The PDK used here is IHP SG13G2 with a modified .lib file: the timing, capacitance and power values were changed, while the .lef, .gds and wire RC files are unchanged. All results below are for the modified .lib, and differ from what the original PDK gives.

$ cat config.mk
export PLATFORM = ihp-sg13g2
export DESIGN_NAME = gate_pipe_eval
export DESIGN_NICKNAME = d
export VERILOG_FILES = /design/src/rtl/gate_eval_pkg.sv /design/src/rtl/gate_reduce.sv /design/src/rtl/gate_pipe_eval.sv
export SDC_FILE = /design/constraint.sdc
export NUM_CORES = 1
export LEC_CHECK = 0
export BUFFER_PORTS_ARGS = -buffer_cell sg13g2_buf_2
export CORE_MARGIN = 20
export CORE_UTILIZATION = 50
export CTS_CLUSTER_DIAMETER = 50
export DETAILED_ROUTE_END_ITERATION = 7
export LIB_FILES = /design/modified/sg13g2_stdcell_typ_1p20V_25C.lib
export PLACE_DENSITY = 0.8
export SKIP_CTS_REPAIR_TIMING = 1
export SKIP_LAST_GASP = 1
export SLEW_MARGIN = 10
export SYNTH_ARGS = -nofsm -noshare
export SYNTH_HDL_FRONTEND = slang
export SYNTH_SLANG_ARGS = --single-unit
$ cat constraint.sdc
create_clock -name clk -period 1.7 [get_ports clk]
set_input_delay 0.085 -clock clk [delete_from_list [all_inputs] [get_ports clk]]
set_output_delay 0.085 -clock clk [all_outputs]
set_load 0.01 [all_outputs]
$ cat src/rtl/gate_eval_pkg.sv
// Shared definitions for the gate evaluator family: op encoding and its width.
package gate_eval_pkg;

  localparam int OP_W = 3;

  typedef enum logic [OP_W-1:0] {
    OP_BUF  = 3'd0,
    OP_NOT  = 3'd1,
    OP_AND  = 3'd2,
    OP_OR   = 3'd3,
    OP_NAND = 3'd4,
    OP_NOR  = 3'd5,
    OP_XOR  = 3'd6,
    OP_XNOR = 3'd7
  } op_e;

endpackage

$ cat src/rtl/gate_reduce.sv
// Combinational bitwise reduction of NUM_IN lanes through one primitive gate.
module gate_reduce
  import gate_eval_pkg::*;
#(
  parameter int WIDTH  = 1,
  parameter int NUM_IN = 3
) (
  input  logic [NUM_IN*WIDTH-1:0] data,
  input  op_e                     op,
  output logic [WIDTH-1:0]        result
);

  logic [WIDTH-1:0] and_r;
  logic [WIDTH-1:0] or_r;
  logic [WIDTH-1:0] xor_r;
  logic [WIDTH-1:0] lane0;

  assign lane0 = data[WIDTH-1:0];

  always_comb begin
    and_r = '1;
    or_r  = '0;
    xor_r = '0;
    for (int k = 0; k < NUM_IN; k++) begin
      and_r = and_r & data[k*WIDTH +: WIDTH];
      or_r  = or_r  | data[k*WIDTH +: WIDTH];
      xor_r = xor_r ^ data[k*WIDTH +: WIDTH];
    end
  end

  always_comb begin
    result = lane0;
    case (op)
      OP_BUF:  result = lane0;
      OP_NOT:  result = ~lane0;
      OP_AND:  result = and_r;
      OP_OR:   result = or_r;
      OP_NAND: result = ~and_r;
      OP_NOR:  result = ~or_r;
      OP_XOR:  result = xor_r;
      OP_XNOR: result = ~xor_r;
      default: result = lane0;
    endcase
  end

endmodule

$ cat src/rtl/gate_pipe_eval.sv
// Pipelined gate evaluator: reduce accepted word, carry it through STAGES
// valid/ready registers, and count output toggles for activity statistics.
module gate_pipe_eval
  import gate_eval_pkg::*;
#(
  parameter int WIDTH  = 1,
  parameter int NUM_IN = 3,
  parameter int STAGES = 2,
  parameter int CNT_W  = 16
) (
  input  logic                    clk,
  input  logic                    rst,
  input  logic                    in_valid,
  output logic                    in_ready,
  input  logic [NUM_IN*WIDTH-1:0] in_data,
  input  logic [OP_W-1:0]         op,
  output logic                    out_valid,
  input  logic                    out_ready,
  output logic [WIDTH-1:0]        out_data,
  input  logic                    cnt_clr,
  output logic [CNT_W-1:0]        toggle_cnt
);

  // Handshake: a word moves on a side when valid & ready are both high in the
  // same cycle; valid never waits on ready, and data is held stable while
  // valid is high and ready is low.

  localparam logic [CNT_W-1:0] CNT_MAX = '1;

  logic [WIDTH-1:0]  gate_result;
  logic [STAGES-1:0] stage_valid;
  logic [STAGES-1:0] stage_load;
  logic [WIDTH-1:0]  stage_data [STAGES];

  gate_reduce #(
    .WIDTH  (WIDTH),
    .NUM_IN (NUM_IN)
  ) u_reduce (
    .data   (in_data),
    .op     (op_e'(op)),
    .result (gate_result)
  );

  // A stage can load when the sink takes a word or any stage from here to the
  // output is empty; this is the unrolled form of !valid | next_loads.
  for (genvar i = 0; i < STAGES; i++) begin : g_stage
    logic             v_q;
    logic [WIDTH-1:0] d_q;
    logic             src_v;
    logic [WIDTH-1:0] src_d;

    if (i == 0) begin : g_head
      assign src_v = in_valid;
      assign src_d = gate_result;
    end else begin : g_body
      assign src_v = stage_valid[i-1];
      assign src_d = stage_data[i-1];
    end

    assign stage_load[i] = out_ready | ~(&stage_valid[STAGES-1:i]);

    always_ff @(posedge clk or posedge rst) begin
      if (rst) begin
        v_q <= 1'b0;
        d_q <= '0;
      end else if (stage_load[i]) begin
        v_q <= src_v;
        if (src_v) begin
          d_q <= src_d;
        end
      end
    end

    assign stage_valid[i] = v_q;
    assign stage_data[i]  = d_q;
  end

  assign in_ready  = stage_load[0];
  assign out_valid = stage_valid[STAGES-1];
  assign out_data  = stage_data[STAGES-1];

  logic             out_xfer;
  logic             toggled;
  logic [WIDTH-1:0] last_out;

  assign out_xfer = out_valid & out_ready;
  assign toggled  = out_xfer & (out_data != last_out);

  always_ff @(posedge clk or posedge rst) begin
    if (rst) begin
      last_out <= '0;
    end else if (out_xfer) begin
      last_out <= out_data;
    end
  end

  // Clear has priority over a same-cycle toggle; the counter sticks at max.
  always_ff @(posedge clk or posedge rst) begin
    if (rst) begin
      toggle_cnt <= '0;
    end else if (cnt_clr) begin
      toggle_cnt <= '0;
    end else if (toggled && (toggle_cnt != CNT_MAX)) begin
      toggle_cnt <= toggle_cnt + 1'b1;
    end
  end

endmodule

$ cat ihp-sg13g2_excerpts/config.mk
# From ihp-sg13g2/config.mk (excerpt)
# A value set with ?= is a default, which the design's own settings replace.
export DONT_USE_CELLS += \
sg13g2_lgcp_1 \
sg13g2_sighold \
sg13g2_slgcp_1 \
sg13g2_dfrbp_2
export IO_PLACER_V ?= Metal2
export IO_PLACER_H ?= Metal3
export MIN_ROUTING_LAYER    ?= Metal2
export MAX_ROUTING_LAYER    ?= Metal5
$ cat ihp-sg13g2_excerpts/tech.lef
# From ihp-sg13g2/lef/sg13g2_tech.lef (excerpt)
LAYER Metal2
  TYPE ROUTING ;
  DIRECTION VERTICAL ;
  PITCH 0.48 ;
  WIDTH 0.20 ;
END Metal2
LAYER Metal3
  TYPE ROUTING ;
  DIRECTION HORIZONTAL ;
  PITCH 0.42 ;
  WIDTH 0.20 ;
END Metal3
LAYER Metal4
  TYPE ROUTING ;
  DIRECTION VERTICAL ;
  PITCH 0.48 ;
  WIDTH 0.20 ;
END Metal4
LAYER Metal5
  TYPE ROUTING ;
  DIRECTION HORIZONTAL ;
  PITCH 0.42 ;
  WIDTH 0.20 ;
END Metal5
# From ihp-sg13g2/lef/sg13g2_stdcell.lef (excerpt)
SITE CoreSite
  CLASS CORE ;
  SIZE 0.48 BY 3.78 ;
END CoreSite
$ cat ihp-sg13g2_excerpts/setRC.tcl
# From ihp-sg13g2/setRC.tcl (excerpt)
# Resistance in kohm and capacitance in pF, per um of wire. Final timing uses extracted values instead.
set_layer_rc -layer Metal2 -resistance 2.53519E-03 -capacitance 1.69121E-04
set_layer_rc -layer Metal3 -resistance 1.54329E-03 -capacitance 1.82832E-04
set_layer_rc -layer Metal4 -resistance 6.31424E-04 -capacitance 1.66454E-04
set_layer_rc -layer Metal5 -resistance 6.84051E-04 -capacitance 8.57431E-05
set_wire_rc -signal -resistance 2.07259E-03 -capacitance 1.73072E-04
set_wire_rc -clock -resistance 2.48603E-03 -capacitance 1.44812E-04
$ cat ihp-sg13g2_excerpts/modified/cells.lib
/* modified .lib (not the original values) */
/* An excerpt, not the whole library; the values are the modified ones that the flow read. It holds,
   for a selection of cell families, the type with the most instances after synthesis of run 1. Some
   cells of the worst setup path after synthesis of run 1 are included. Some of that path's arcs
   have their delay table, with only the index points near the path's slews and loads. Of an arc's
   conditions, only those that set its delay on the path are kept. The other tables are samples, cut
   to their first index points. Other cells, attributes and tables are omitted. */
/* /design/modified/sg13g2_stdcell_typ_1p20V_25C.lib (modified) */
library (sg13g2_stdcell_typ_1p20V_25C) {
  delay_model : table_lookup;
  capacitive_load_unit (1,pf);
  leakage_power_unit : "1pW";
  time_unit : "1ns";
  voltage_unit : "1V";
  nom_voltage : 1.2;
  power_lut_template (POWER_7x7ds1) {
    variable_1 : input_transition_time;
    variable_2 : total_output_net_capacitance;
  }
  lu_table_template (TIMING_DELAY_7x7ds1) {
    variable_1 : input_net_transition;
    variable_2 : total_output_net_capacitance;
  }
  power_lut_template (passive_POWER_7x1ds1) {
    variable_1 : input_transition_time;
  }
  cell (sg13g2_a21oi_1) {
    area : 9.072;
    cell_leakage_power : 112.187;
    pin (Y) {
      direction : "output";
      function : "!((A1*A2)+B1)";
      max_capacitance : 0.3;
      timing () {
        related_pin : "A1";
        timing_sense : negative_unate;
        timing_type : combinational;
        cell_rise (TIMING_DELAY_7x7ds1) {
          index_1 ("0.0186, 0.0966");
          index_2 ("0.001, 0.0234, 0.039");
          values ( \
            "0.0717726, 0.273416, 0.411166", \
            "0.111151, 0.323078, 0.461477" \
          );
        }
      }
      internal_power () {
        related_pin : "B1";
        rise_power (POWER_7x7ds1) {
          index_1 ("0.0186, 0.0966");
          index_2 ("0.001, 0.0234, 0.039");
          values ( \
            "0.00233707, 0.00280336, 0.00276035", \
            "0.00227512, 0.00254401, 0.00259406" \
          );
        }
      }
    }
    pin (A1) {
      direction : "input";
      capacitance : 0.00310434;
      rise_capacitance : 0.0030755;
      fall_capacitance : 0.00313318;
    }
    pin (A2) {
      direction : "input";
      capacitance : 0.00314097;
      rise_capacitance : 0.00318869;
      fall_capacitance : 0.00309325;
    }
    pin (B1) {
      direction : "input";
      capacitance : 0.00296464;
      rise_capacitance : 0.00303726;
      fall_capacitance : 0.00289202;
    }
  }
  cell (sg13g2_and2_1) {
    area : 9.072;
    cell_leakage_power : 72.9333;
    pin (X) {
      direction : "output";
      function : "(A*B)";
      max_capacitance : 0.3;
      timing () {
        related_pin : "A";
        timing_sense : positive_unate;
        timing_type : combinational;
        cell_rise (TIMING_DELAY_7x7ds1) {
          index_1 ("0.0186, 0.0966, 0.174");
          index_2 ("0.001, 0.0234");
          values ( \
            "0.0742532, 0.151292", \
            "0.110306, 0.188434", \
            "0.133964, 0.213018" \
          );
        }
      }
    }
    pin (A) {
      direction : "input";
      capacitance : 0.00211032;
      rise_capacitance : 0.00211183;
      fall_capacitance : 0.00210881;
    }
    pin (B) {
      direction : "input";
      capacitance : 0.00210498;
      rise_capacitance : 0.00214928;
      fall_capacitance : 0.00206067;
    }
  }
  cell (sg13g2_buf_1) {
    area : 7.2576;
    cell_leakage_power : 76.1187;
    pin (X) {
      direction : "output";
      function : "A";
      max_capacitance : 0.3;
      timing () {
        related_pin : "A";
        timing_sense : positive_unate;
        timing_type : combinational;
        cell_rise (TIMING_DELAY_7x7ds1) {
          index_1 ("0.0186, 0.0966");
          index_2 ("0.001, 0.0234, 0.039");
          values ( \
            "0.0511919, 0.118774, 0.163658", \
            "0.0854635, 0.153705, 0.198661" \
          );
        }
      }
    }
    pin (A) {
      direction : "input";
      capacitance : 0.00221812;
      rise_capacitance : 0.00224688;
      fall_capacitance : 0.00218937;
    }
  }
  cell (sg13g2_dfrbpq_1) {
    area : 48.9888;
    cell_leakage_power : 413.518;
    pin (Q) {
      direction : "output";
      function : "IQ";
      max_capacitance : 0.3;
      timing () {
        related_pin : "CLK";
        timing_sense : non_unate;
        timing_type : rising_edge;
        cell_rise (TIMING_DELAY_7x7ds1) {
          index_1 ("0.0186, 0.0966");
          index_2 ("0.001, 0.0234, 0.039");
          values ( \
            "0.203206, 0.288023, 0.344334", \
            "0.252048, 0.337613, 0.394074" \
          );
        }
      }
    }
    pin (CLK) {
      direction : "input";
      capacitance : 0.00185569;
      rise_capacitance : 0.00198946;
      fall_capacitance : 0.00169961;
      internal_power () {
        rise_power (passive_POWER_7x1ds1) {
          index_1 ("0.0186, 0.0966");
          values ( \
            "0.00773276, 0.00746235" \
          );
        }
      }
    }
    pin (D) {
      direction : "input";
      capacitance : 0.000951145;
      rise_capacitance : 0.000944385;
      fall_capacitance : 0.000957912;
    }
    pin (RESET_B) {
      direction : "input";
      capacitance : 0.00340806;
      rise_capacitance : 0.00341472;
      fall_capacitance : 0.00340251;
    }
    ff (IQ,IQN) {
      clear : "RESET_B'";
      clocked_on : "CLK";
      next_state : "D";
    }
  }
  cell (sg13g2_inv_1) {
    area : 5.4432;
    cell_leakage_power : 42.2121;
    pin (Y) {
      direction : "output";
      function : "!(A)";
      max_capacitance : 0.3;
      timing () {
        related_pin : "A";
        timing_sense : negative_unate;
        timing_type : combinational;
        cell_rise (TIMING_DELAY_7x7ds1) {
          index_1 ("0.0186, 0.0966");
          index_2 ("0.001, 0.0234, 0.039");
          values ( \
            "0.0238551, 0.0984804, 0.148639", \
            "0.0462067, 0.14776, 0.199917" \
          );
        }
      }
    }
    pin (A) {
      direction : "input";
      capacitance : 0.00203589;
      rise_capacitance : 0.00207263;
      fall_capacitance : 0.00199915;
    }
  }
  cell (sg13g2_mux2_1) {
    area : 18.144;
    cell_leakage_power : 229.095;
    pin (X) {
      direction : "output";
      function : "(!S*A0)+(S*A1)";
      max_capacitance : 0.3;
      timing () {
        related_pin : "A0";
        timing_sense : positive_unate;
        timing_type : combinational;
        cell_rise (TIMING_DELAY_7x7ds1) {
          index_1 ("0.0186, 0.0966, 0.174");
          index_2 ("0.001, 0.0234");
          values ( \
            "0.0987584, 0.187037", \
            "0.143152, 0.231846", \
            "0.173361, 0.263172" \
          );
        }
      }
    }
    pin (A0) {
      direction : "input";
      capacitance : 0.00289177;
      rise_capacitance : 0.00293593;
      fall_capacitance : 0.0028476;
    }
    pin (A1) {
      direction : "input";
      capacitance : 0.00299999;
      rise_capacitance : 0.00304398;
      fall_capacitance : 0.00295601;
    }
    pin (S) {
      direction : "input";
      capacitance : 0.00525232;
      rise_capacitance : 0.00530045;
      fall_capacitance : 0.00520419;
    }
  }
  cell (sg13g2_nand3_1) {
    area : 9.072;
    cell_leakage_power : 84.5693;
    pin (Y) {
      direction : "output";
      function : "!(A*B*C)";
      max_capacitance : 0.3;
      timing () {
        related_pin : "C";
        timing_sense : negative_unate;
        timing_type : combinational;
        cell_fall (TIMING_DELAY_7x7ds1) {
          index_1 ("0.0966, 0.174, 0.3294");
          index_2 ("0.001, 0.0234");
          values ( \
            "0.0878665, 0.237189", \
            "0.105882, 0.265194", \
            "0.130644, 0.313155" \
          );
        }
      }
    }
    pin (A) {
      direction : "input";
      capacitance : 0.00230382;
      rise_capacitance : 0.00233259;
      fall_capacitance : 0.00227504;
    }
    pin (B) {
      direction : "input";
      capacitance : 0.00240759;
      rise_capacitance : 0.00249193;
      fall_capacitance : 0.00232326;
    }
    pin (C) {
      direction : "input";
      capacitance : 0.00238334;
      rise_capacitance : 0.0024802;
      fall_capacitance : 0.00228647;
    }
  }
  cell (sg13g2_nand4_1) {
    area : 10.8864;
    pin (Y) {
      direction : "output";
      function : "!(A*B*C*D)";
      max_capacitance : 0.3;
      timing () {
        related_pin : "D";
        timing_sense : negative_unate;
        timing_type : combinational;
        cell_fall (TIMING_DELAY_7x7ds1) {
          index_1 ("0.0966, 0.174, 0.3294");
          index_2 ("0.001, 0.0234");
          values ( \
            "0.115322, 0.307384", \
            "0.13409, 0.332242", \
            "0.161639, 0.375256" \
          );
        }
      }
    }
    pin (A) {
      direction : "input";
      capacitance : 0.00229682;
      rise_capacitance : 0.00232198;
      fall_capacitance : 0.00227166;
    }
    pin (B) {
      direction : "input";
      capacitance : 0.00240827;
      rise_capacitance : 0.00248558;
      fall_capacitance : 0.00233095;
    }
    pin (C) {
      direction : "input";
      capacitance : 0.00242326;
      rise_capacitance : 0.00251074;
      fall_capacitance : 0.00233578;
    }
    pin (D) {
      direction : "input";
      capacitance : 0.00239947;
      rise_capacitance : 0.00249702;
      fall_capacitance : 0.00230194;
    }
  }
  cell (sg13g2_nor2_1) {
    area : 7.2576;
    cell_leakage_power : 67.168;
    pin (Y) {
      direction : "output";
      function : "!(A+B)";
      max_capacitance : 0.3;
      internal_power () {
        related_pin : "B";
        rise_power (POWER_7x7ds1) {
          index_1 ("0.0186, 0.0966");
          index_2 ("0.001, 0.0234, 0.039");
          values ( \
            "0.00148145, 0.00175854, 0.0017602", \
            "0.00142613, 0.00159055, 0.00161411" \
          );
        }
      }
    }
    pin (A) {
      direction : "input";
      capacitance : 0.00270621;
      rise_capacitance : 0.00268084;
      fall_capacitance : 0.00273157;
    }
    pin (B) {
      direction : "input";
      capacitance : 0.00259796;
      rise_capacitance : 0.00266357;
      fall_capacitance : 0.00253235;
    }
  }
  cell (sg13g2_nor2_2) {
    area : 10.8864;
    pin (Y) {
      direction : "output";
      function : "!(A+B)";
      max_capacitance : 0.3;
      timing () {
        related_pin : "B";
        timing_sense : negative_unate;
        timing_type : combinational;
        cell_rise (TIMING_DELAY_7x7ds1) {
          index_1 ("0.0186, 0.0966");
          index_2 ("0.001, 0.0234");
          values ( \
            "0.0394473, 0.126133", \
            "0.0655128, 0.169217" \
          );
        }
      }
    }
    pin (A) {
      direction : "input";
      capacitance : 0.00516495;
      rise_capacitance : 0.00512426;
      fall_capacitance : 0.00520565;
    }
    pin (B) {
      direction : "input";
      capacitance : 0.00498784;
      rise_capacitance : 0.0051185;
      fall_capacitance : 0.00485718;
    }
  }
  cell (sg13g2_nor4_2) {
    area : 21.7728;
    pin (Y) {
      direction : "output";
      function : "!(A+B+C+D)";
      max_capacitance : 0.6;
      timing () {
        related_pin : "B";
        timing_sense : negative_unate;
        timing_type : combinational;
        cell_rise (TIMING_DELAY_7x7ds1) {
          index_1 ("0.0966, 0.174");
          index_2 ("0.001, 0.0468");
          values ( \
            "0.16735, 0.518043", \
            "0.188321, 0.54501" \
          );
        }
      }
    }
    pin (A) {
      direction : "input";
      capacitance : 0.0051254;
      rise_capacitance : 0.00506619;
      fall_capacitance : 0.00518461;
    }
    pin (B) {
      direction : "input";
      capacitance : 0.00508827;
      rise_capacitance : 0.00507283;
      fall_capacitance : 0.00510371;
    }
    pin (C) {
      direction : "input";
      capacitance : 0.00504813;
      rise_capacitance : 0.00507313;
      fall_capacitance : 0.00502313;
    }
    pin (D) {
      direction : "input";
      capacitance : 0.00492523;
      rise_capacitance : 0.00508963;
      fall_capacitance : 0.00476084;
    }
  }
  cell (sg13g2_o21ai_1) {
    area : 9.072;
    cell_leakage_power : 87.3816;
    pin (Y) {
      direction : "output";
      function : "!((A1+A2)*B1)";
      max_capacitance : 0.3;
      timing () {
        related_pin : "A1";
        timing_sense : negative_unate;
        timing_type : combinational;
        cell_rise (TIMING_DELAY_7x7ds1) {
          index_1 ("0.0186, 0.0966, 0.174");
          index_2 ("0.001, 0.0234, 0.039");
          values ( \
            "0.0815466, 0.272825, 0.4038", \
            "0.116325, 0.312359, 0.44368", \
            "0.138938, 0.346193, 0.477995" \
          );
        }
      }
    }
    pin (A1) {
      direction : "input";
      capacitance : 0.00229265;
      rise_capacitance : 0.00235564;
      fall_capacitance : 0.00222967;
    }
    pin (A2) {
      direction : "input";
      capacitance : 0.00227161;
      rise_capacitance : 0.00239873;
      fall_capacitance : 0.00214449;
    }
    pin (B1) {
      direction : "input";
      capacitance : 0.00218255;
      rise_capacitance : 0.00224374;
      fall_capacitance : 0.00212136;
    }
  }
  cell (sg13g2_or2_1) {
    area : 9.072;
    cell_leakage_power : 122.938;
    pin (X) {
      direction : "output";
      function : "(A+B)";
      max_capacitance : 0.3;
      timing () {
        related_pin : "A";
        timing_sense : positive_unate;
        timing_type : combinational;
        cell_rise (TIMING_DELAY_7x7ds1) {
          index_1 ("0.0186, 0.0966, 0.174");
          index_2 ("0.001, 0.0234");
          values ( \
            "0.0670764, 0.145586", \
            "0.111301, 0.190433", \
            "0.139821, 0.219988" \
          );
        }
      }
    }
    pin (A) {
      direction : "input";
      capacitance : 0.00229594;
      rise_capacitance : 0.00228715;
      fall_capacitance : 0.00230472;
    }
    pin (B) {
      direction : "input";
      capacitance : 0.00213632;
      rise_capacitance : 0.00218453;
      fall_capacitance : 0.0020881;
    }
  }
  cell (sg13g2_xor2_1) {
    area : 14.5152;
    cell_leakage_power : 120.131;
    pin (X) {
      direction : "output";
      function : "(A^B)";
      max_capacitance : 0.3;
      timing () {
        related_pin : "B";
        timing_sense : positive_unate;
        timing_type : combinational;
        when : "!A";
        cell_fall (TIMING_DELAY_7x7ds1) {
          index_1 ("0.0966, 0.174, 0.3294");
          index_2 ("0.001, 0.0234");
          values ( \
            "0.0987166, 0.15359", \
            "0.117421, 0.173675", \
            "0.143939, 0.202939" \
          );
        }
      }
    }
    pin (A) {
      direction : "input";
      capacitance : 0.00557291;
      rise_capacitance : 0.00563924;
      fall_capacitance : 0.00550657;
    }
    pin (B) {
      direction : "input";
      capacitance : 0.00498154;
      rise_capacitance : 0.00506027;
      fall_capacitance : 0.00490282;
    }
  }
}
Results with the modified .lib:
* After elaboration in Yosys (flattened, before gate mapping)
Index checks and enable logic that the tools add are counted.
Storage, ports and cells: register bits 21
Operators by class: reductions and logical operators 6, multiplexer cells 3, bitwise operators 16, add/subtract/negate cells 1, equal/unequal tests 9
Operators with widths (number):
- $mux 16 | 2
- $add 16x1->16 const B | 1
- $ne 16x16->1 const B | 1
- $eq 3x3->1 const B | 4
- $pmux 1 s8 | 1
- $eq 3x2->1 const B | 2
- $not 1->1 | 6
- $reduce_and 2->1 | 3
- $and 1x1->1 | 4
- $or 1x1->1 | 4
- $eq 3x1->1 const B | 1
- $logic_not 3->1 | 1
- $reduce_bool 2->1 | 1
- $xor 1x1->1 | 2
- $logic_and 1x1->1 | 1
- $ne 1x1->1 | 1

* Logic depth before layout (Yosys ltp)
Gate-level depths: netlist of run 1.
depth in word-level cells 5, gate-level depth with buffers 5

* Hierarchy
From an unflattened synthesis of run 1, not the netlist that was laid out.
Second synthesis, totals: cells, all modules 136, area, all modules 2204.4 µm²
Modules (own cells, without submodules):
- gate_pipe_eval | cells an instance 123, instances 1, area an instance 2044.8 µm²
- gate_reduce | cells an instance 13, instances 1, area an instance 159.7 µm²

* Least setup slack after synthesis of run 1
OpenSTA, ideal clock, no wires.
kind register -> register, from register toggle_cnt[0], to register toggle_cnt[11], path slack 416 ps, clock period less this slack 1284 ps, data arrival time 1125 ps, stages on the path, launching flop included 6, setup time 159 ps, cells stage by stage dfrbpq_1 nand4_1 nor4_2 nand3_1 xor2_1 nor2_2
On the way: cells in the longest elaborated chain, start to end 3, elaborated cells between the ends (all ways) 6
RTL lines:
- start: declaration | RTL line gate_pipe_eval.sv:21 | output logic [CNT_W-1:0] toggle_cnt
- start signal: assignment | RTL line gate_pipe_eval.sv:104 | toggle_cnt <= toggle_cnt + 1'b1;
- $add 16x1->16 / $ne 16x16->1 (equally long branches) | RTL line gate_pipe_eval.sv:104, gate_pipe_eval.sv:103
- $mux 16 / $logic_and 1x1->1 (equally long branches) | RTL line gate_pipe_eval.sv:103 | end else if (toggled && (toggle_cnt != CNT_MAX)) begin
- $mux 16 / $reduce_bool 2->1 (equally long branches)
Parallel ways exist; a longest one is shown, timed or not. The select of a mux whose other input is x is not followed. A chain may end at the register's enable or synchronous reset.

* Worst setup path in the final report of run 1
Same ends and word-level chain as after synthesis.

* The excerpt's cells in the synthesized netlist of run 1
Instances and area:
- dfrbpq_1 | number 21, area of all instances 1028.8 µm²
- a21oi_1 | number 13, area of all instances 117.9 µm²
- nor2_1 | number 11, area of all instances 79.8 µm²
- nand3_1 | number 8, area of all instances 72.6 µm²
- inv_1 | number 7, area of all instances 38.1 µm²
- nand4_1 | number 6, area of all instances 65.3 µm²
- xor2_1 | number 5, area of all instances 72.6 µm²
- and2_1 | number 5, area of all instances 45.4 µm²
- mux2_1 | number 4, area of all instances 72.6 µm²
- o21ai_1 | number 4, area of all instances 36.3 µm²
- nor4_2 | number 1, area of all instances 21.8 µm²
- nor2_2 | number 1, area of all instances 10.9 µm²
- or2_1 | number 1, area of all instances 9.1 µm²
- buf_1 | number 1, area of all instances 7.3 µm²
- types not in the excerpt (11) | number 35, area of all instances 366.5 µm²
- all cells | number 123, area of all instances 2044.8 µm²

* Worst setup path after synthesis of run 1, arc by arc
OpenSTA, ideal clock, no wires.
Launch: kind register -> register, launch clock arrival 0.0000 ns
Arc by arc:
- dfrbpq_1 | arc CLK to Q, transitions rise to rise, input slew 0.0000 ns, load capacitance 0.0231 pF, cell delay 0.2750 ns
- nand4_1 | arc D to Y, transitions rise to fall, input slew 0.1325 ns, load capacitance 0.0078 pF, cell delay 0.1832 ns
- nor4_2 | arc B to Y, transitions fall to rise, input slew 0.1395 ns, load capacitance 0.0202 pF, cell delay 0.3275 ns
- nand3_1 | arc C to Y, transitions rise to fall, input slew 0.2955 ns, load capacitance 0.0072 pF, cell delay 0.1746 ns
- xor2_1 | arc B to X, transitions fall to fall, input slew 0.1139 ns, load capacitance 0.0049 pF, cell delay 0.1124 ns
- nor2_2 | arc B to Y, transitions fall to rise, input slew 0.0572 ns, load capacitance 0.0009 pF, cell delay 0.0521 ns
End of the path: data arrival time 1.1248 ns, required time 1.5412 ns, path slack 0.4164 ns

Results with the modified .lib:
==> results of run 1 <==
## worst max-delay path, cell delays in order (launching register included)
cell,delay [ps]
dfrbpq_1,310
nand4_1,220
nor4_2,430
nand3_1,220
xor2_1,120
nor2_2,60
## report_power, final
| part | internal (mW) | switching (mW) |
|---|---|---|
| Sequential | 0.495 | 0.0203 |
| Combinational | 0.0392 | 0.0559 |
| Clock | 0.0454 | 0.0875 |
| Total | 0.580 | 0.164 |
## area by class of cell
| type | instances | share of cell area (%) |
|---|---|---|
| clock buffers | 5 | 1.90 |
| clock inverters | 3 | 0.683 |
| inverters | 7 | 1.59 |
| multi-input cells | 94 | 40.6 |
| flip-flops and latches | 21 | 43.0 |
| repair buffers | 33 | 12.2 |
## layer usage
layer   routed length (µm)  share of wire [%]  vias to the layer above  track usage (%)
Metal5                   0                  0                        -                0
Metal4                  75                2.0                        0            0.137
Metal3                1710                 45                       21             8.11
Metal2                1990                 53                      436             13.1
Metal1                   -                  -                      529                -
## cells by family after synthesis
| family | count (synthesis) | share of synthesized area, % |
|---|---|---|
| buffers and inverters | 8 | 2.22 |
| and+or+nand+nor | 64 | 30.0 |
| AOI/OAI and AO/OA | 18 | 8.25 |
| DFF | 21 | 50.3 |
| xor gates and xnor gates | 8 | 5.68 |
| muxes | 4 | 3.55 |
## registers in the layout, indices dropped and copies added (netlist names)
name / cells
toggle_cnt: 16
g_stage.d_q: 1
g_stage.v_q: 1
last_out: 1
out_data: 1
out_valid: 1
## cell usage after synthesis
master,count
dfrbpq_1,21
a21oi_1,13
nor2_1,11
nor3_1,9
nand3_1,8
inv_1,7
nand2_1,7
nand2b_1,6
nand4_1,6
and2_1,5
xor2_1,5
mux2_1,4
o21ai_1,4
and4_1,3
xnor2_1,3
nand3b_1,2
a221oi_1,1
and4_2,1
buf_1,1
nor2_2,1
nor2b_1,1
nor3_2,1
nor4_1,1
nor4_2,1
or2_1,1
## final timing paths
kind                                      from              to  slack, ps  cells after the start
worst max-delay path             toggle_cnt[0]  toggle_cnt[11]        190                      5
worst min-delay path                  in_valid  g_stage[0].v_q         60                      2
worst max register to register   toggle_cnt[0]  toggle_cnt[11]        190                      5
worst min register to register  g_stage[0].v_q       out_valid        370                      1
max in group asynchronous                  rst  toggle_cnt[10]       1160                      3
min in group asynchronous                  rst   toggle_cnt[1]        300                      2
## per-stage QoR
stage / power [mW] / util [%] / hold slack [ps]
6_report: 0.743 / 62.4 / 58.6
5_1_grt: 0.781 / 62.4 / 50.7
4_1_cts: 0.751 / 62.4 / 54.7
3_5_place_dp: 0.620 / 60.8 / 273
3_3_place_gp: 0.613 / 60.8 / 267
2_1_floorplan: 0.576 / - / 161
## cell usage in the layout, fill, tap and decap left out, types with 4 or more instances in the layout
cell type,netlist,routed
a21oi_1,13,13
and2_1,5,5
buf_1,1,4
buf_2,0,34
dfrbpq_1,21,21
inv_1,7,10
mux2_1,4,4
nand2_1,7,7
nand2b_1,6,6
nand3_1,8,8
nand4_1,6,6
nor2_1,11,11
nor3_1,9,9
o21ai_1,4,4
xor2_1,5,5
==> impl_metrics.json, run 1 <==
{
  "outcome": "completed",
  "synth_top_area_share_pct": 50.3,
  "tritoncts": "done",
  "setup_tns_ps": 0,
  "diodes": 0,
  "fanout_violations": 0,
  "rows": 16,
  "ys.warnings.count": 1,
  "routedWlPerCell_um": 23.2,
  "fin_cells": 163,
  "setup_ws_ps": 187,
  "first_pass_iters": 4,
  "die_height_um": 104,
  "place_area_um2": 2330,
  "clock_latency_ps": 200,
  "timing.final.crit_share_pct": 89.0,
  "setup_viol": 0,
  "grt_max_degree": 9,
  "clk_pin_slew_ps": 60,
  "grt-ovfl-total": 0,
  "syn_nets": 134,
  "dieArea_um2": 10800,
  "drtIter0Drc": 47,
  "drv_cap": 0,
  "multi_input_area_um2": 971,
  "dp_slack_ps": 250,
  "critPathArrivalTime_ps": 1550,
  "synthDistinctLibCells": 25,
  "timing_hold_violations_final": 0,
  "ys_ff_latch": 21,
  "cts_inserted_buffers": 5,
  "critical_path_required_ps": 1740,
  "wirelength_um": 3780,
  "antenna_found_initial": 0,
  "core_um2": 3830,
  "start_util_pct": 53.4,
  "drive_gt1_share_pct": 23.3,
  "peakVddDrop_v": 0.00262,
  "die_w_um": 104,
  "fill_cells": 210,
  "slew_violations": 0,
  "syn-cell-area_um2": 2040,
  "hold_path.class": "primary input to flop",
  "seqCellArea_um2": 1030,
  "startpoint_type": "flop",
  "drc": 0,
  "ant_nets": 0,
  "dpl.cell_count": 155,
  "slew_headroom_pct": 84.0,
  "cts_htree_levels": 2,
  "root_buffer": "buf_2",
  "finalInstanceArea_um2": 2390,
  "crit_path_max_fanout": 8,
  "rsz0062_at_grt": "false",
  "dp_hpwl_um": 3030,
  "cts.sinks": 21,
  "place.gp.congestion": 0.508,
  "vias": 986,
  "tightest_slew_ps": 402,
  "fin_worst_skew_ps": 8.85,
  "synth_top_area_cell": "dfrbpq_1",
  "power_density_nw_per_um2": 311,
  "netlist_top_cells_area": "dfrbpq_1, a21oi_1, nor3_1",
  "p_leak_nw": 75.0,
  "grt_pass1_vias": 1012,
  "area_delta_synth_final_pct": 16.9,
  "clock.fmax_mhz": 661,
  "taps": 0,
  "cp-end-kind": "flop",
  "clockBufferDepth": 2,
  "io_buffers": 29,
  "io_pins": 30,
  "crit_type": "flop to flop",
  "via_per_inst": 6.05,
  "synth-seq-area-share_pct": 50.3,
  "fin_crit_ps": 1510,
  "syn_avg_cell_area_um2": 16.6,
  "grt_util_all_layers_pct": 5.17,
  "grt_pass1_wl_um": 6160,
  "netlist_instances": 123,
  "final_nets": 173
}
Note: power is estimated with default switching activity, not from simulation.
==> inputs of run 2 (changes only) <==
--- a/config.mk
+++ b/config.mk
@@ -6,7 +6,6 @@
 export NUM_CORES = 1
 export LEC_CHECK = 0
 export BUFFER_PORTS_ARGS = -buffer_cell sg13g2_buf_2
-export CORE_MARGIN = 20
 export CORE_UTILIZATION = 50
 export CTS_CLUSTER_DIAMETER = 50
 export DETAILED_ROUTE_END_ITERATION = 7
Results with the modified .lib:
==> impl_metrics.json, run 2 (synthesis gave the netlist of run 1 again) <==
{
  "dpl.cell_count": 155,
  "rr_startpoint": "toggle_cnt[2]",
  "critical_path_required_ps": 1700,
  "setup_tns_ps": 0,
  "grt_pass1_vias": 997,
  "core_um2": 3830,
  "rows": 16,
  "final_nets": 173,
  "drtIter0Drc": 94,
  "die_w_um": 99.0,
  "io_pins": 30,
  "dp_hpwl_um": 2910,
  "setup_ws_ps": 196,
  "dieArea_um2": 9790,
  "reg2reg_to": "toggle_cnt[9]",
  "crit_type": "flop to flop",
  "p_total_mw": 0.739,
  "grt_util_all_layers_pct": 5.62,
  "antenna_found_initial": 0,
  "clock.fmax_mhz": 665,
  "drive_gt1_share_pct": 23.3,
  "startpoint_type": "flop",
  "layout_commonest_cell": "buf_2",
  "peakVddDrop_v": 0.00197,
  "taps": 0,
  "die_height_um": 99.0,
  "clock_latency_ps": 190,
  "p_leak_nw": 77.1,
  "clk_pin_slew_ps": 50,
  "start_util_pct": 53.4,
  "crit_path_max_fanout": 8,
  "drc": 0,
  "cpLargestDelayFamily": "simple AND/OR/NAND/NOR gates",
  "io_buffers": 29,
  "critPathArrivalTime_ps": 1510,
  "rsz0062_at_grt": "false",
  "regToRegSetupSlack_ps": 200,
  "wirelength_um": 3650,
  "final_cell_mix": "buf_2, dfrbpq_1, a21oi_1, nor2_1, inv_1",
  "root_buffer": "buf_2",
  "drv_cap": 0,
  "cp-end-kind": "flop",
  "cts_inserted_buffers": 5,
  "reg2regPathDepth": 4,
  "fin_worst_skew_ps": 3.62,
  "place.gp.congestion": 0.473,
  "dp_slack_ps": 230,
  "routedWlPerCell_um": 22.4,
  "hold_depth": 2,
  "worst_path_max_delay_cell": "nor4_2",
  "vias": 978,
  "cts_htree_levels": 2,
  "grt_pass1_wl_um": 6000,
  "timing.final.crit_share_pct": 88.5,
  "path_cells": "nand3_1 > nor4_2 > a21oi_1 > nor3_1",
  "worst_hold_startpoint": "cnt_clr",
  "power_density_nw_per_um2": 309,
  "slew_headroom_pct": 83.1,
  "cpPeakStageDelay_ps": 450,
  "seqCellArea_um2": 1030,
  "grt_max_degree": 9,
  "setup_viol": 0,
  "tightest_slew_ps": 424,
  "cts.sinks": 21,
  "hold_path.class": "primary input to flop",
  "fanout_violations": 0,
  "fill_cells": 199,
  "multi_input_area_um2": 971,
  "fin_cells": 163,
  "slew_violations": 0,
  "outcome": "completed",
  "timing_hold_violations_final": 0,
  "regMostFlops": "toggle_cnt",
  "first_pass_iters": 4,
  "via_per_inst": 6.00,
  "grt-ovfl-total": 0,
  "tritoncts": "done",
  "ant_nets": 0,
  "diodes": 0,
  "clockBufferDepth": 2,
  "largest_reg_flops": 16,
  "critPathBufInv": 0,
  "min_to": "toggle_cnt[5]",
  "fin_crit_ps": 1500,
  "area_delta_synth_final_pct": 16.9
}
[run 2: cell counts in the layout (fill, tap and decap cells not counted)]
Identical to the previous run, type by type.
[run 2: metal layers]
layer	wire [µm]	GRT usage (%)	up-vias
Metal5	0	0	-
Metal1	-	-	531
Metal2	2010	14.6	420
Metal3	1540	8.55	27
Metal4	99	0.103	0
[run 2: metrics by stage]
step | area [µm²] | hold WS (ps) | util (%)
2_1_floorplan | 2040 | 161 | -
3_3_place_gp | 2330 | 266 | 60.8
3_5_place_dp | 2330 | 274 | 60.8
4_1_cts | 2390 | 70.7 | 62.4
5_1_grt | 2390 | 66.9 | 62.4
6_report | 2390 | 71.5 | 62.4
[run 2: layout make-up]
class                      count  area share, %
clock inverter                 3          0.683
multi-input combinational     94           40.6
timing repair buffer          33           12.2
sequential                    21           43.0
inverter                       7           1.59
clock buffer                   5           1.90
[run 2: worst max-delay path by stage]
| stage | slack, ps | cells after the start | to | start |
|---|---|---|---|---|
| 5_1_grt | 20 | 4 | toggle_cnt[8] | toggle_cnt[2] |
| 4_1_cts | 210 | 4 | toggle_cnt[8] | toggle_cnt[5] |
| 6_report | 200 | 4 | toggle_cnt[9] | toggle_cnt[2] |
| 3_5_place_dp | 230 | 4 | toggle_cnt[8] | toggle_cnt[5] |
| 3_3_place_gp | 300 | 5 | toggle_cnt[11] | toggle_cnt[5] |
| 2_1_floorplan | 420 | 5 | toggle_cnt[11] | toggle_cnt[0] |
[run 2: where the power goes]
group          internal (mW)  total (mW)  switching [mW]
clock network         0.0454       0.130          0.0846
logic                 0.0392      0.0945          0.0553
registers              0.495       0.515          0.0199
total                  0.580       0.739           0.160
==> inputs of run 3 (changes only) <==
--- a/config.mk
+++ b/config.mk
@@ -6,6 +6,7 @@
 export NUM_CORES = 1
 export LEC_CHECK = 0
 export BUFFER_PORTS_ARGS = -buffer_cell sg13g2_buf_2
+export CORE_MARGIN = 18
 export CORE_UTILIZATION = 50
 export CTS_CLUSTER_DIAMETER = 50
 export DETAILED_ROUTE_END_ITERATION = 7
Results with the modified .lib:
==> impl_metrics.json, run 3 (synthesis gave the netlist of run 1 again) <==
{
  "start_util_pct": 53.4,
  "clk_pin_slew_ps": 60,
  "rsz0062_at_grt": "false",
  "die_w_um": 100,
  "wirelength_um": 3870,
  "cts.sinks": 21,
  "regToRegSetupSlack_ps": 160,
  "die_height_um": 100,
  "metal3WireLength_um": 1620,
  "grt_max_degree": 9,
  "drive_gt1_share_pct": 23.3,
  "root_buffer": "buf_2",
  "timing_hold_violations_final": 0,
  "slew_violations": 0,
  "dp_hpwl_um": 3080,
  "fill_cells": 204,
  "p_leak_nw": 76.8,
  "io_pins": 30,
  "startpoint_type": "flop",
  "clock.fmax_mhz": 648,
  "crit_path_max_fanout": 7,
  "ant_nets": 0,
  "setup_viol": 0,
  "fin_worst_skew_ps": 6.76,
  "multi_input_area_um2": 971,
  "setup_tns_ps": 0,
  "taps": 0,
  "layout_commonest_cell": "buf_2",
  "largest_reg_flops": 16,
  "routedWlPerCell_um": 23.7,
  "timing.final.crit_share_pct": 90.7,
  "grt_util_all_layers_pct": 5.73,
  "fanout_violations": 0,
  "peakVddDrop_v": 0.00254,
  "metal4_length_um": 106,
  "finalInstanceArea_um2": 2390,
  "crit_type": "flop to flop",
  "dieArea_um2": 9990,
  "critPathArrivalTime_ps": 1560,
  "seqCellArea_um2": 1030,
  "io_buffers": 29,
  "cts_htree_levels": 2,
  "drtIter0Drc": 98,
  "wl_metal2_um": 2150,
  "diodes": 0,
  "drv_cap": 0,
  "vias": 1024,
  "area_delta_synth_final_pct": 16.9,
  "slew_headroom_pct": 83.9,
  "rows": 16,
  "antenna_found_initial": 0,
  "drc": 0,
  "grt_pass1_vias": 1003,
  "core_um2": 3830,
  "first_pass_iters": 4,
  "fin_crit_ps": 1540,
  "tritoncts": "done",
  "final_nets": 173,
  "cp-end-kind": "flop",
  "final_cell_mix": "buf_2, dfrbpq_1, a21oi_1, nor2_1, inv_1",
  "grt_pass1_wl_um": 6160,
  "tightest_slew_ps": 405,
  "power_density_nw_per_um2": 311,
  "grt-ovfl-total": 0,
  "clock_latency_ps": 200,
  "clockBufferDepth": 2,
  "hold_path.class": "primary input to flop",
  "critical_path_required_ps": 1710,
  "place_area_um2": 2330,
  "outcome": "completed",
  "via_per_inst": 6.28,
  "cts_inserted_buffers": 5,
  "regMostFlops": "toggle_cnt",
  "place.gp.congestion": 0.473
}
## run 3: cell counts in the layout (fill, tap and decap cells not counted)
No cell type changed its count.
## run 3: final timing paths
| kind | start | endpoint | cells past startpoint |
|---|---|---|---|
| min in group asynchronous | rst | out_data | 2 |
| min | in_valid | g_stage[0].v_q | 2 |
| max reg2reg | toggle_cnt[7] | toggle_cnt[3] | 5 |
| min reg2reg | g_stage[0].v_q | out_valid | 1 |
| max in group asynchronous | rst | toggle_cnt[9] | 3 |
| max | toggle_cnt[7] | toggle_cnt[3] | 5 |
## run 3: critical path: stages, from the launching register on
cell	delay [ps]
dfrbpq_1	330
and4_1	250
nand3_1	200
nor3_1	290
nor2_1	150
nor3_1	140
## run 3: cell type report
class | count | area share [%]
Timing Repair Buffer | 33 | 12.2
Clock buffer | 5 | 1.90
Clock inverter | 3 | 0.683
Sequential cell | 21 | 43.0
Inverter | 7 | 1.59
Multi-Input combinational cell | 94 | 40.6
## run 3: routing by layer
| layer | up-vias | GRT usage [%] | part of all wire (%) |
|---|---|---|---|
| Metal1 | 529 | - | - |
| Metal2 | 459 | 14.6 | 55 |
| Metal3 | 36 | 8.77 | 42 |
| Metal4 | 0 | 0.251 | 2.7 |
| Metal5 | - | 0 | 0 |
## run 3: where the power goes
part | total (mW) | internal (mW) | switching [mW]
registers | 0.516 | 0.495 | 0.0210
logic | 0.0932 | 0.0392 | 0.0541
clock network | 0.135 | 0.0455 | 0.0892
## run 3: per-stage QoR
| step | std cells | worst slack [ps] | hold slack (ps) | utilization (%) | power, mW |
|---|---|---|---|---|---|
| 2_1_floorplan | 123 | 416 | 161 | - | 0.576 |
| 3_3_place_gp | 155 | 300 | 259 | 60.8 | 0.611 |
| 3_5_place_dp | 155 | 201 | 264 | 60.8 | 0.617 |
| 4_1_cts | 163 | 178 | 49.7 | 62.4 | 0.751 |
| 5_1_grt | 163 | 19.6 | 46.6 | 62.4 | 0.781 |
| 6_report | 163 | 158 | 57.5 | 62.4 | 0.744 |
